<file path="src/rtl/mips_pkg.sv">
// Shared definitions for the MIPS pipeline front end: datapath width,
// the NOP encoding, instruction field positions and the next-PC select codes.
package mips_pkg;

    localparam int XLEN = 32;

    // All-zero word decodes as sll $0,$0,0, which has no architectural effect
    localparam logic [XLEN-1:0] NOP = 32'h0000_0000;

    // Instruction field positions
    localparam int OPCODE_MSB = 31;
    localparam int OPCODE_LSB = 26;
    localparam int INDEX_MSB  = 25;
    localparam int INDEX_LSB  = 0;
    localparam int INDEX_W    = INDEX_MSB - INDEX_LSB + 1;

    // Source of the next PC value
    typedef enum logic [1:0] {
        PCSEL_SEQ  = 2'd0,
        PCSEL_BR   = 2'd1,
        PCSEL_J    = 2'd2,
        PCSEL_HOLD = 2'd3
    } pcsel_e;

    // J-type target: upper nibble of the delay-slot PC, 26-bit index, word aligned
    function automatic logic [XLEN-1:0] jump_target(
        input logic [XLEN-1:0]    pc_plus4,
        input logic [INDEX_W-1:0] index
    );
        return {pc_plus4[XLEN-1:XLEN-4], index, 2'b00};
    endfunction

    // Clears the byte offset so the PC can never become misaligned
    function automatic logic [XLEN-1:0] word_align(input logic [XLEN-1:0] addr);
        return {addr[XLEN-1:2], 2'b00};
    endfunction

endpackage

</file>
<file path="src/rtl/if_stage_if_id_reg.sv">
// IF/ID pipeline register: captures the fetched instruction and its PC+4.
// Flush squashes the contents to a NOP bubble and takes priority over a
// held (write-disabled) register, so a redirect always clears the slot.
module if_id_reg
    import mips_pkg::*;
#(
    parameter logic [XLEN-1:0] NOP_INSTR = NOP
) (
    input  logic            clk,
    input  logic            reset,
    input  logic            write_en_i,
    input  logic            flush_i,
    input  logic [XLEN-1:0] instr_i,
    input  logic [XLEN-1:0] pc_plus4_i,
    output logic [XLEN-1:0] instr_o,
    output logic [XLEN-1:0] pc_plus4_o,
    output logic            valid_o
);

    logic [XLEN-1:0] instr_q,    instr_d;
    logic [XLEN-1:0] pc_plus4_q, pc_plus4_d;
    logic            valid_q,    valid_d;

    // Next contents: flush beats capture, capture beats hold
    always_comb begin
        instr_d    = instr_q;
        pc_plus4_d = pc_plus4_q;
        valid_d    = valid_q;
        if (flush_i) begin
            instr_d    = NOP_INSTR;
            pc_plus4_d = '0;
            valid_d    = 1'b0;
        end else if (write_en_i) begin
            instr_d    = instr_i;
            pc_plus4_d = pc_plus4_i;
            valid_d    = 1'b1;
        end
    end

    // Register update with synchronous reset to an empty bubble
    always_ff @(posedge clk) begin
        if (reset) begin
            instr_q    <= NOP_INSTR;
            pc_plus4_q <= '0;
            valid_q    <= 1'b0;
        end else begin
            instr_q    <= instr_d;
            pc_plus4_q <= pc_plus4_d;
            valid_q    <= valid_d;
        end
    end

    assign instr_o    = instr_q;
    assign pc_plus4_o = pc_plus4_q;
    assign valid_o    = valid_q;

endmodule

</file>
<file path="src/rtl/if_stage.sv">
// Instruction-fetch stage: owns the PC, addresses the asynchronous-read
// instruction memory and loads the IF/ID register one cycle later.
// Redirects (branch, then jump) override a hazard stall on the PC.
// Optional macro FETCH_PERF_CNT_EN adds fetch/bubble performance counters.
module if_stage
    import mips_pkg::*;
#(
    parameter logic [XLEN-1:0] RESET_PC  = 32'h0000_0000,
    parameter logic [XLEN-1:0] NOP_INSTR = NOP
) (
    input  logic               clk,
    input  logic               reset,
    input  logic               pc_write,
    input  logic               ifid_write,
    input  logic               ifid_flush,
    input  logic               branch_taken,
    input  logic [XLEN-1:0]    branch_target,
    input  logic               jump,
    input  logic [INDEX_W-1:0] jump_index,
    output logic [XLEN-1:0]    imem_addr,
    input  logic [XLEN-1:0]    imem_instr,
    output logic [XLEN-1:0]    pc,
    output logic [XLEN-1:0]    if_id_pc_plus4,
    output logic [XLEN-1:0]    if_id_instr,
    output logic               if_id_valid
`ifdef FETCH_PERF_CNT_EN
    ,
    output logic [31:0]        fetch_count,
    output logic [31:0]        bubble_count
`endif
);

    logic [XLEN-1:0] pc_q, pc_d;
    logic [XLEN-1:0] pc_plus4;
    pcsel_e          pc_sel;

    // Sequential address wraps naturally at 2^32
    assign pc_plus4  = pc_q + 32'd4;
    assign imem_addr = pc_q;
    assign pc        = pc_q;

    // Next-PC source: the older branch beats the younger jump, and both beat a stall
    always_comb begin
        pc_sel = PCSEL_HOLD;
        if (branch_taken) begin
            pc_sel = PCSEL_BR;
        end else if (jump) begin
            pc_sel = PCSEL_J;
        end else if (pc_write) begin
            pc_sel = PCSEL_SEQ;
        end
    end

    // Next-PC mux; redirect targets are word aligned so the low bits stay 0
    always_comb begin
        pc_d = pc_q;
        case (pc_sel)
            PCSEL_SEQ:  pc_d = pc_plus4;
            PCSEL_BR:   pc_d = word_align(branch_target);
            PCSEL_J:    pc_d = jump_target(if_id_pc_plus4, jump_index);
            PCSEL_HOLD: pc_d = pc_q;
            default:    pc_d = pc_q;
        endcase
    end

    // PC register with synchronous reset to the boot address
    always_ff @(posedge clk) begin
        if (reset) begin
            pc_q <= RESET_PC;
        end else begin
            pc_q <= pc_d;
        end
    end

    if_id_reg #(
        .NOP_INSTR (NOP_INSTR)
    ) u_if_id_reg (
        .clk        (clk),
        .reset      (reset),
        .write_en_i (ifid_write),
        .flush_i    (ifid_flush),
        .instr_i    (imem_instr),
        .pc_plus4_i (pc_plus4),
        .instr_o    (if_id_instr),
        .pc_plus4_o (if_id_pc_plus4),
        .valid_o    (if_id_valid)
    );

`ifdef FETCH_PERF_CNT_EN
    logic [31:0] fetch_count_q, fetch_count_d;
    logic [31:0] bubble_count_q, bubble_count_d;

    // A real load counts as a fetch; a squash or a held slot counts as a bubble
    always_comb begin
        fetch_count_d  = fetch_count_q;
        bubble_count_d = bubble_count_q;
        if (ifid_flush || !ifid_write) begin
            bubble_count_d = bubble_count_q + 32'd1;
        end else begin
            fetch_count_d = fetch_count_q + 32'd1;
        end
    end

    // Counter registers, cleared by reset and wrapping at 2^32
    always_ff @(posedge clk) begin
        if (reset) begin
            fetch_count_q  <= '0;
            bubble_count_q <= '0;
        end else begin
            fetch_count_q  <= fetch_count_d;
            bubble_count_q <= bubble_count_d;
        end
    end

    assign fetch_count  = fetch_count_q;
    assign bubble_count = bubble_count_q;
`endif

endmodule

</file>
<file path="config.mk">
export PLATFORM = ihp-sg13g2
export DESIGN_NAME = if_stage
export DESIGN_NICKNAME = d
export VERILOG_FILES = /design/src/rtl/mips_pkg.sv /design/src/rtl/if_stage_if_id_reg.sv /design/src/rtl/if_stage.sv
export SDC_FILE = /design/constraint.sdc
export NUM_CORES = 1
export LEC_CHECK = 0
export BUFFER_PORTS_ARGS = -buffer_cell sg13g2_buf_2
export CAP_MARGIN = 25
export CORE_UTILIZATION = 55
export DETAILED_ROUTE_END_ITERATION = 8
export HOLD_SLACK_MARGIN = 0.05
export PLACE_DENSITY = 0.89
export SYNTH_ARGS = -nofsm -noshare
export SYNTH_HDL_FRONTEND = slang
export SYNTH_SLANG_ARGS = --single-unit
</file>
<file path="constraint.sdc">
create_clock -name clk -period 3.14 [get_ports clk]
set_input_delay 0.314 -clock clk [delete_from_list [all_inputs] [get_ports clk]]
set_output_delay 0.314 -clock clk [all_outputs]
set_load 0.03 [all_outputs]
</file>
# Word level (Yosys, flattened, before mapping)
# Cells that the tools add are included.
# classes
n_addsub	1
n_mul	0
n_div	0
magnitude_cmp	0
n_eq_ne	3
shift	0
muxes	4
bitwise	0
n_reduce_logical	2
# ops
op	count
one-hot mux 32 bit (3 select lines)	1
adder 32 x 3 -> 32 bit (second input constant)	1
2-to-1 mux 2 bit	3
== test 2 bit (second input constant)	2
== test 2 x 1 -> 1 bit (second input constant)	1
zero test 2 bit	1
OR reduction 2 bit	1
# totals
regBits	97
latchBits	0
ram_bits	0
rom_bits	0
output_inout_bits	129
n_memories	0

# Logic depth before layout (Yosys ltp)
# Gate-level depths: netlist of run 1.
# logic_depth
ltp_word	5
mapped_depth	8
depth_no_buf	5

# Hierarchy
# A second synthesis of run 1 with hierarchy kept.
# unflattened
cells_unflattened	678
hier_area_um2	10420.0
# modules_own_cells
mod	instances	cells_per_inst	area_each_um2	seq_area_each_um2
if_id_reg	1	282	5517.6	3184.3
if_stage	1	396	4902.4	1469.7

# Least setup slack after synthesis of run 1
# OpenSTA, ideal clock, no wires.
# synth_timing
kind	register to register
start	register pc_q[3] (netlist: imem_addr[3])
end	register pc_q[23] (netlist: imem_addr[23])
arrival_ns	1.324
t_required_ns	3.006
setup_slack_ns	1.682
path_stages_with_launch	9
synth_period_minus_slack_ns	1.458
cell_sequence	dfrbpq_1 > buf_8 > nand4_1 > buf_2 > nor4_2 > buf_8 > nand3_1 > mux2_1 > nor4_2
# synth_via
elab_chain_cells	2
# synth_lines
element	line	source
start, declared	if_stage.sv:33	logic [XLEN-1:0] pc_q, pc_d;
start signal, assigned	if_stage.sv:71	pc_q <= pc_d;
adder 32 x 3 -> 32 bit	if_stage.sv:38	assign pc_plus4 = pc_q + 32'd4;
one-hot mux 32 bit (3 select lines)	if_stage.sv:57	case (pc_sel)
# Every way passes these cells.
# A chain may end at the register's enable or synchronous reset.

# Worst setup path in the final report of run 1
# layout_timing
start	register pc_q[7] (netlist: imem_addr[7])
end	register pc_q[31] (netlist: imem_addr[31])
# Same word-level chain as after synthesis.

==> flow_summary_export.csv, run 1 <==
group,metric,value,unit
outcome,status,"finished, violations left",
outcome,violations,"max-fanout violations",
route,via_per_inst,5.56,
yosys,ys_seq_area_share,46.6,%
route,drc,0,
sta,drv_fanout,1,
die,ios,226,
sta,slew_viol_final,0,
critical_path,crit_path_max_fanout,8,
finish,final_layout_size_suffix_gt1_share,24.7,%
route,final_antenna_net_count,0,
power_and_ir_drop,p_leak,350,nW
critical_path,crit_arrival,2290,ps
die,num_rows,34,
worst_hold_path,hold_path_startpoint,"branch_target[7]",
sta,worst_slew_pin_slew,675,ps
worst_hold_path,min_path_type,"in2reg",
yosys,syn-cell-area,0.00978,sq mm
route,vias,5364,
cts,cts-root-buf,"buf_4",
global_routing,antenna_found_initial,0,
critical_path,cp.required,3350,ps
sta,rsz0062_at_grt,"false",
global_routing,grt_max_degree,17,
yosys,yosysTopAreaCellShare,46.6,%
yosys,syn_area_per_cell,14.8,sq um
route,wl_per_cell,25.0,um
yosys,synth_top_area_cell,"dfrbpq_1",
global_routing,grt_pass1_wl,36.7,mm
yosys,synthCells,659,
yosys,ys_warn_count,1,
run,drv_cap,0,
finish,num_antenna_cells,0,
finish,final_core_util,73.6,%
global_routing,grt_remaining_overflow,0,
finish,fin_nets,1060,
placement,place.port_buffers,217,
sta,setup_viol,0,
die,start_util,57.2,%
power_and_ir_drop,p_per_area,218,mW/mm^2
critical_path,r2r-start,"imem_addr[7]",
cts,cts_tree,"done",
yosys,synth.most_common_cell,"a21oi_1",
cts,cts_resized,0,
finish,area_growth,28.6,%
yosys,synthFlopType,"dfrbpq_1",
sta,fin_skew,2.99,ps
yosys,synth_common_cells,"a21oi_1 (101), dfrbpq_1 (93), buf_1 (78), o21ai_1 (70), nand2_1 (65)",
route,drtIter0Drc,357,
sta,fin_setup_tns,0,ps
sta,max-slew-margin-rel,73.1,%
worst_hold_path,min_path_cells,3,
die,die_h,168,um
placement,dpl.hpwl,19.7,mm
die,coreArea,0.0171,sq mm
cts,postCtsHoldBufs,0,
power_and_ir_drop,power,2.74,mW
cts,cts_buffers,17,
critical_path,worst-setup-path-type,"reg2reg",
finish,fill_cells,834,
yosys,ys_seq_elements,93,
placement,gp_congestion,0.600,
sta,worst_hold_slack,157,ps
die,nWellTaps,0,
critical_path,crit_path_start_kind,"flop",
critical_path,crit_path_end_kind,"flop",
sta,post-route-period-util,66.5,%
global_routing,grt_use_total,11.3,%
critical_path,rr_endpoint,"imem_addr[31]",
yosys,ys_top_cells_by_area,"dfrbpq_1 (47%), a21oi_1 (9.4%), o21ai_1 (6.5%)",
cts,postCtsSetupRepairBufs,0,
die,die_x,168,um
route,drtPass1Iterations,4,
yosys,yosysUniqueCellTypes,33,
route,drt_wl_total,24.1,mm
cts,h-tree-depth,4,
worst_hold_path,holdPathEnd,"imem_addr[7]",
global_routing,grt_pass1_vias,5334,
cts,cts_buffer_depth,2,
sta,period_needed,2090,ps
power_and_ir_drop,peakVddDrop,4.49,mV
critical_path,r2r_setup_slack,1050,ps
critical_path,rr_worst_depth,7,
cts,clk_pin_slew_worst_paths,40,ps
cts,cts_sinks,93,
cts,clk-insertion-delay-late,330,ps
die,die-area,0.0283,sq mm
sta,hold_viol,0,
sta,max_freq,479,MHz
[critical path, stage by stage (launching register included)]
cell and delay, ps:
dfrbpq_1 270, nand4_1 370, nor4_2 390, buf_1 240, buf_1 200, nand4_1 230
or4_1 220, nand3_1 60
[flip-flops by register name, summed over array words and instances, names as in the netlist]
signal / flops
imem_addr: 30
u_if_id_reg.instr_o: 32
u_if_id_reg.pc_plus4_o: 30
u_if_id_reg.valid_o: 1
[power by group]
part	internal, mW	switching (mW)
Clock	0.387	0.294
Sequential	1.66	0.0357
Combinational	0.135	0.229
Total	2.19	0.558
[cell families (layout without fill, tap and decap cells)]
logic type / after synthesis / in the layout / synth area share, %
simple gates: 227 / 227 / 20.7
compound gates: 190 / 190 / 18.5
buf+inv: 110 / 318 / 8.53
flops: 93 / 93 / 46.6
xor+xnor: 35 / 35 / 5.19
other cells: 2 / 99 / 0.148
mux: 2 / 2 / 0.371
[final cells by class]
class                   instances  area [sq um]  share of cell area [%]
clock buffers                  17           392                    3.12
clock inverters                 3          16.3                   0.130
inverters                      21           114                   0.909
multi-input cells             454          4370                    34.8
flip-flops and latches         93          4560                    36.2
tie cells                      99           719                    5.71
repair buffers                277          2400                    19.1
[worst max-delay path by stage]
stage,cells after the start,from,end
final,7,imem_addr[7],imem_addr[31]
after detailed placement,7,imem_addr[7],imem_addr[31]
after CTS,7,imem_addr[7],imem_addr[31]
after floorplan,8,imem_addr[3],imem_addr[23]
after global routing,7,imem_addr[7],imem_addr[31]
after global placement,7,imem_addr[7],imem_addr[31]
[layout by cell type (no fill, tap or decap), types with 6 or more instances in the layout]
cell / Yosys / routed
nor2_1: 35 / 35
buf_8: 3 / 16
and4_1: 8 / 8
tielo: 1 / 6
inv_1: 21 / 24
buf_2: 6 / 217
and2_1: 12 / 12
o21ai_1: 70 / 70
nor3_1: 11 / 11
nand2b_1: 44 / 44
dfrbpq_1: 93 / 93
xor2_1: 15 / 15
xnor2_1: 20 / 20
a21oi_1: 101 / 101
nand4_1: 14 / 14
tiehi: 1 / 93
a221oi_1: 11 / 11
nand3_1: 14 / 14
nand2_1: 65 / 65
buf_1: 78 / 60
[stage by stage]
stage / cell area [sq um] / setup slack (ps) / instances
after floorplan: 10500 / 1680 / 756
after global routing: 12600 / 906 / 964
final: 12600 / 1050 / 964
after global placement: 12200 / 1180 / 944
after CTS: 12600 / 1090 / 964
after detailed placement: 12200 / 1100 / 944
[per-layer routing]
| layer | track usage, % | wire [um] |
|---|---|---|
| Metal2 | 28.5 | 12400 |
| Metal4 | 0 | 816 |
| Metal3 | 17.8 | 10900 |
| Metal5 | 0 | 20 |
Note: power is estimated with default switching activity, not from simulation.
==> inputs of run 2 (changes only) <==
--- a/config.mk
+++ b/config.mk
@@ -5,12 +5,13 @@
 export SDC_FILE = /design/constraint.sdc
 export NUM_CORES = 1
 export LEC_CHECK = 0
+export ABC_AREA = 1
 export BUFFER_PORTS_ARGS = -buffer_cell sg13g2_buf_2
 export CAP_MARGIN = 25
-export CORE_UTILIZATION = 55
+export CORE_UTILIZATION = 45
 export DETAILED_ROUTE_END_ITERATION = 8
 export HOLD_SLACK_MARGIN = 0.05
-export PLACE_DENSITY = 0.89
+export PLACE_DENSITY = 0.8
 export SYNTH_ARGS = -nofsm -noshare
 export SYNTH_HDL_FRONTEND = slang
 export SYNTH_SLANG_ARGS = --single-unit
==> constraint.sdc (replaced) <==
create_clock -name clk -period 1.73 [get_ports clk]
set_input_delay 0.173 -clock clk [delete_from_list [all_inputs] [get_ports clk]]
set_output_delay 0.173 -clock clk [all_outputs]
set_load 0.03 [all_outputs]
==> flow_summary_export.csv, run 2 <==
group,metric,value,unit
route,wl_per_cell,24.1,um
yosys,synth_top_area_cell,"dfrbpq_1",
yosys,ys_warn_count,1,
critical_path,crit_path_start_kind,"flop",
power_and_ir_drop,switching_share,20.7,%
yosys,synth.most_common_cell,"inv_1",
finish,num_antenna_cells,0,
critical_path,cp-startpoint,"imem_addr[2]",
die,die_h,174,um
critical_path,crit_chain,"nand3_1 > nor3_2 > nand4_1 > nor3_2 > nand4_1 > nor3_2 > nand4_1 > buf_4 > nor3_2 > nand4_1 > nor3_2 > buf_1 > nand3_1 > buf_2 > nand3_1 > a21oi_1",
finish,final_cell_mix,"buf_2 (229), buf_1 (119), inv_1 (94)",
route,final_antenna_net_count,0,
power_and_ir_drop,intPower,4.11,mW
route,drtIter0Drc,297,
yosys,syn_area_per_cell,15.5,sq um
placement,place_ws,-459,ps
sta,worst_slew_pin_slew,479,ps
sta,setup_viol,28,
sta,post-route-period-util,131,%
cts,cts-root-buf,"buf_4",
finish,fin_nets,1071,
die,coreArea,0.0188,sq mm
die,die-area,0.0301,sq mm
cts,clk-insertion-delay-late,340,ps
placement,place_inst,891,
power_and_ir_drop,p_leak,455,nW
yosys,ys_top_cells_by_area,"dfrbpq_1 (53%), a21oi_1 (8.3%), a221oi_1 (7.9%)",
yosys,synthCells,559,
sta,fin_ws,-543,ps
sta,fin_skew,5.64,ps
sta,fin_setup_tns,-9480,ps
global_routing,grt_remaining_overflow,0,
critical_path,cp_common_cell,"nor3_2",
route,drc,0,
power_and_ir_drop,seqPwrFrac,59.6,%
sta,period_needed,2270,ps
worst_hold_path,hold_path_startpoint,"imem_instr[31]",
sta,slew_viol_final,0,
finish,final_common_cell,"buf_2",
critical_path,critPathMaxStageDelay,210,ps
finish,final_layout_size_suffix_gt1_share,29.6,%
power_and_ir_drop,pwr-share-comb,14.5,%
critical_path,crit_path_max_fanout,4,
cts,h-tree-depth,4,
die,start_util,45.9,%
route,drt_wl_total,23.8,mm
die,num_rows,36,
outcome,status,"finished, violations left",
sta,drv_fanout,1,
global_routing,grt_pass1_vias,5291,
power_and_ir_drop,peakVddDrop,10.5,mV
finish,fin_cells,987,
sta,max-slew-margin-rel,80.9,%
outcome,violations,"max-fanout violations, negative setup slack",
placement,place.port_buffers,217,
cts,cts_sinks,93,
power_and_ir_drop,power_frac_clock,25.9,%
cts,clk_pin_slew_worst_paths,40,ps
die,nWellTaps,0,
finish,area_growth,49.4,%
worst_hold_path,min_path_cells,3,
yosys,syn-cell-area,0.00864,sq mm
sta,hold_viol,0,
global_routing,antenna_found_initial,0,
critical_path,worst-setup-path-type,"reg2reg",
global_routing,grt_use_total,10.4,%
yosys,synth_common_cells,"inv_1 (97), dfrbpq_1 (93), a21oi_1 (79), buf_1 (74), o21ai_1 (69)",
die,ios,226,
yosys,yosysTopAreaCellShare,52.7,%
power_and_ir_drop,p_per_area,401,mW/mm^2
route,via_per_inst,5.20,
die,die_x,174,um
critical_path,crit_path_end_kind,"flop",
critical_path,cp.required,1950,ps
finish,largest_register_ff_count,32,
critical_path,r2r-start,"imem_addr[2]",
yosys,ys_seq_elements,93,
power_and_ir_drop,switchingPower,1.07,mW
yosys,yosysUniqueCellTypes,24,
run,drv_cap,0,
critical_path,rr_worst_depth,16,
critical_path,slowest_stage,"nand4_1",
yosys,synthFlopType,"dfrbpq_1",
cts,cts_tree,"done",
cts,cts_buffers,17,
worst_hold_path,min_path_type,"in2reg",
route,vias,5136,
route,drtPass1Iterations,5,
sta,max_freq,440,MHz
placement,gp_congestion,0.616,
sta,rsz0062_at_grt,"true",
critical_path,crit_arrival,2490,ps
placement,dpl.hpwl,17.8,mm
cts,cts_buffer_depth,2,
global_routing,grt_pass1_wl,36.2,mm
global_routing,grt_max_degree,17,
yosys,ys_seq_area_share,52.7,%
-- run 2: cell types whose count changed after synthesis, moves of 14 or more --
cell and change:
xor2_1 -14, nand2_1 -35, a221oi_1 +36, nor2_1 -18, a21oi_1 -22, inv_1 +76, nand2b_1 -43
-- run 2: worst max-delay path, delay by kind of cell (launching register included) --
kind,cells,cell delay (ps)
AND/OR/NAND/NOR,12,1550
buffers and inverters,3,340
flip-flops,1,180
AO/OA/AOI/OAI,1,70
-- run 2: per-layer routing --
| layer | vias to the layer above | global-route usage (%) | routed length, um |
|---|---|---|---|
| Metal2 | 2297 | 25.9 | 12200 |
| Metal4 | 0 | 0.388 | 937 |
| Metal3 | 151 | 16.5 | 10700 |
| Metal1 | 2688 | - | - |
| Metal5 | - | 0 | 0 |
-- run 2: layout make-up --
type                            instances  area (sq um)
Fill cell                             926          5900
Sequential cell                        93          4560
Timing Repair Buffer                  375          3500
Multi-Input combinational cell        291          3100
Tie cell                               99           719
Inverter                               97           539
Clock buffer                           29           479
Clock inverter                          3          16.3
-- run 2: path summary, 6_finish.rpt --
path         slack [ps]                       to
max                -540            imem_addr[30]
min                  60  u_if_id_reg.instr_o[31]
max reg2reg        -540            imem_addr[30]
min reg2reg         290   u_if_id_reg.instr_o[8]
-- run 2: per-stage QoR --
step | hold slack, ps | power (mW) | cell area (sq um) | util [%]
after global placement | 279 | 3.78 | 11500 | 61.0
after floorplan | 231 | 3.51 | 9360 | -
after global routing | 51.7 | 5.36 | 12900 | 68.7
after CTS | 50.1 | 5.18 | 12800 | 67.9
final | 58.0 | 5.18 | 12900 | 68.7
after detailed placement | 282 | 3.79 | 11500 | 61.0
-- run 2: kinds of logic (layout without fill, tap and decap cells) --
family,count (synthesis),after routing,synth area share [%]
buffers and inverters,173,504,12.5
AOI/OAI and AO/OA,204,204,24.6
DFF,93,93,52.7
and+or+nand+nor,68,68,6.76
other,2,99,0.168
xor gates and xnor gates,19,19,3.19
-- run 2: power by group through the flow --
stage,registers (mW),logic [mW],clock network [mW]
3_5_place_dp,3.12,0.671,0
4_1_cts,3.09,0.720,1.37
5_1_grt,3.10,0.809,1.46
3_3_place_gp,3.11,0.664,0
2_1_floorplan,3.21,0.296,0
6_report,3.09,0.749,1.34
-- run 2: repair_timing --
| action | in CTS | in global routing |
|---|---|---|
| gates resized for setup | 18 | 23 |
| setup buffers | 33 | 15 |
| hold buffers | 30 | 6 |
| pin swaps | 8 | 13 |
| hold endpoints to repair | 30 | 5 |
| endpoints found under the setup margin | 21 | 37 |
==> inputs of run 3 (changes only) <==
--- a/config.mk
+++ b/config.mk
@@ -8,10 +8,10 @@
 export ABC_AREA = 1
 export BUFFER_PORTS_ARGS = -buffer_cell sg13g2_buf_2
 export CAP_MARGIN = 25
-export CORE_UTILIZATION = 45
+export CORE_UTILIZATION = 49
 export DETAILED_ROUTE_END_ITERATION = 8
 export HOLD_SLACK_MARGIN = 0.05
-export PLACE_DENSITY = 0.8
+export PLACE_DENSITY = 0.83
 export SYNTH_ARGS = -nofsm -noshare
 export SYNTH_HDL_FRONTEND = slang
 export SYNTH_SLANG_ARGS = --single-unit
==> constraint.sdc (replaced) <==
create_clock -name clk -period 2.6 [get_ports clk]
set_input_delay 0.26 -clock clk [delete_from_list [all_inputs] [get_ports clk]]
set_output_delay 0.26 -clock clk [all_outputs]
set_load 0.03 [all_outputs]
==> flow_summary_export.csv, run 3 (synthesis gave the netlist of run 2 again) <==
group,metric,value,unit
global_routing,grt_max_degree,17,
global_routing,grt_use_total,10.5,%
placement,place.port_buffers,217,
sta,rsz0062_at_grt,"true",
placement,place_area,0.0112,sq mm
cts,clk_pin_slew_worst_paths,40,ps
die,die-area,0.0282,sq mm
placement,place_ws,-211,ps
die,start_util,50.8,%
finish,final_core_util,69.3,%
route,final_antenna_net_count,0,
finish,final_layout_size_suffix_gt1_share,28.1,%
route,drc,0,
power_and_ir_drop,power,3.32,mW
route,drt_wl_total,22.6,mm
sta,drv_fanout,1,
critical_path,crit_path_max_fanout,6,
sta,max_freq,385,MHz
critical_path,crit_path_start_kind,"flop",
sta,setup_viol,0,
cts,cts_tree,"done",
power_and_ir_drop,p_per_area,281,mW/mm^2
power_and_ir_drop,p_leak,393,nW
cts,cts_buffer_depth,2,
critical_path,crit_arrival,2810,ps
sta,post-route-period-util,99.9,%
route,drtPass1Iterations,4,
finish,fin_cells,898,
worst_hold_path,min_path_type,"in2reg",
cts,clk-insertion-delay-late,330,ps
placement,place_inst,852,
finish,fill_cells,847,
die,ios,226,
die,die_x,168,um
sta,max-slew-margin-rel,84.6,%
finish,fin_nets,994,
outcome,violations,"max-fanout violations",
sta,slew_viol_final,0,
run,drv_cap,0,
cts,cts_buffers,17,
sta,fin_ws,2.83,ps
global_routing,grt_pass1_wl,33.8,mm
die,num_rows,34,
critical_path,rr_worst_depth,18,
route,drtIter0Drc,305,
finish,final_area,0.0118,sq mm
global_routing,grt_pass1_vias,4903,
worst_hold_path,min_path_cells,3,
finish,final_cell_mix,"buf_2 (220), inv_1 (100), tiehi (93)",
critical_path,worst-setup-path-type,"reg2reg",
die,die_h,168,um
finish,num_antenna_cells,0,
route,vias,4892,
cts,cts_sinks,93,
critical_path,cp.required,2810,ps
route,wl_per_cell,25.1,um
route,via_per_inst,5.45,
sta,worst_hold_slack,139,ps
cts,h-tree-depth,4,
finish,area_growth,36.4,%
die,nWellTaps,0,
critical_path,crit_path_end_kind,"flop",
global_routing,grt_remaining_overflow,0,
placement,gp_congestion,0.597,
sta,worst_slew_pin_slew,387,ps
outcome,status,"finished, violations left",
sta,fin_setup_tns,0,ps
sta,period_needed,2600,ps
power_and_ir_drop,peakVddDrop,2.99,mV
sta,fin_skew,3.76,ps
cts,cts-root-buf,"buf_4",
die,coreArea,0.0170,sq mm
sta,hold_viol,0,
finish,largest_register_ff_count,32,
global_routing,antenna_found_initial,0,
placement,dpl.hpwl,18.4,mm
finish,final_common_cell,"buf_2",
[run 3: area by class of cell]
type                    count  area, sq um  area share (%)
clock buffers              17          392            3.32
tie cells                  99          719            6.09
multi-input cells         291         3010            25.5
flip-flops and latches     93         4560            38.7
inverters                  97          528            4.48
clock inverters             3         16.3           0.138
repair buffers            298         2570            21.8
[run 3: layer usage]
metal	track usage [%]	part of all wire (%)	up-vias	wire (um)
Metal4	0.339	3.9	2	891
Metal2	26.0	51	2212	11500
Metal5	0	0.027	-	6
Metal1	-	-	2510	-
Metal3	16.7	45	168	10100
[run 3: worst max-delay path, stage by stage, from the launching register on]
cell      delay (ps)
dfrbpq_2         210
nand3_1          130
nor3_2           170
nand4_1          120
buf_2            120
nor3_2           140
nand4_1          190
nor3_2           200
nand4_1          140
buf_2            120
nor3_2           140
nand4_1          130
buf_2            120
nor3_2           160
nand3_1          190
nand2_2           60
nand2_2           60
nand2_2           40
a21oi_2           50
[run 3: path summary, 6_finish.rpt]
| check | to | start | slack (ps) |
|---|---|---|---|
| max | imem_addr[31] | imem_addr[4] | 3 |
| max reg2reg | imem_addr[31] | imem_addr[4] | 3 |
| min reg2reg | u_if_id_reg.instr_o[25] | u_if_id_reg.instr_o[25] | 290 |
| min | u_if_id_reg.instr_o[7] | imem_instr[7] | 140 |
[run 3: report_power, final]
group	internal (mW)	switching, mW
combinational	0.151	0.288
clock	0.467	0.352
sequential	2.02	0.0396
[run 3: repair_timing]
item / CTS / global route
hold buffers: 0 / 1
gates cloned: 0 / 0
pin swaps: 5 / 12
resized for setup: 0 / 5
endpoints found under the hold margin: 0 / 1
setup buffers: 6 / 19
setup endpoints to repair: 10 / 16
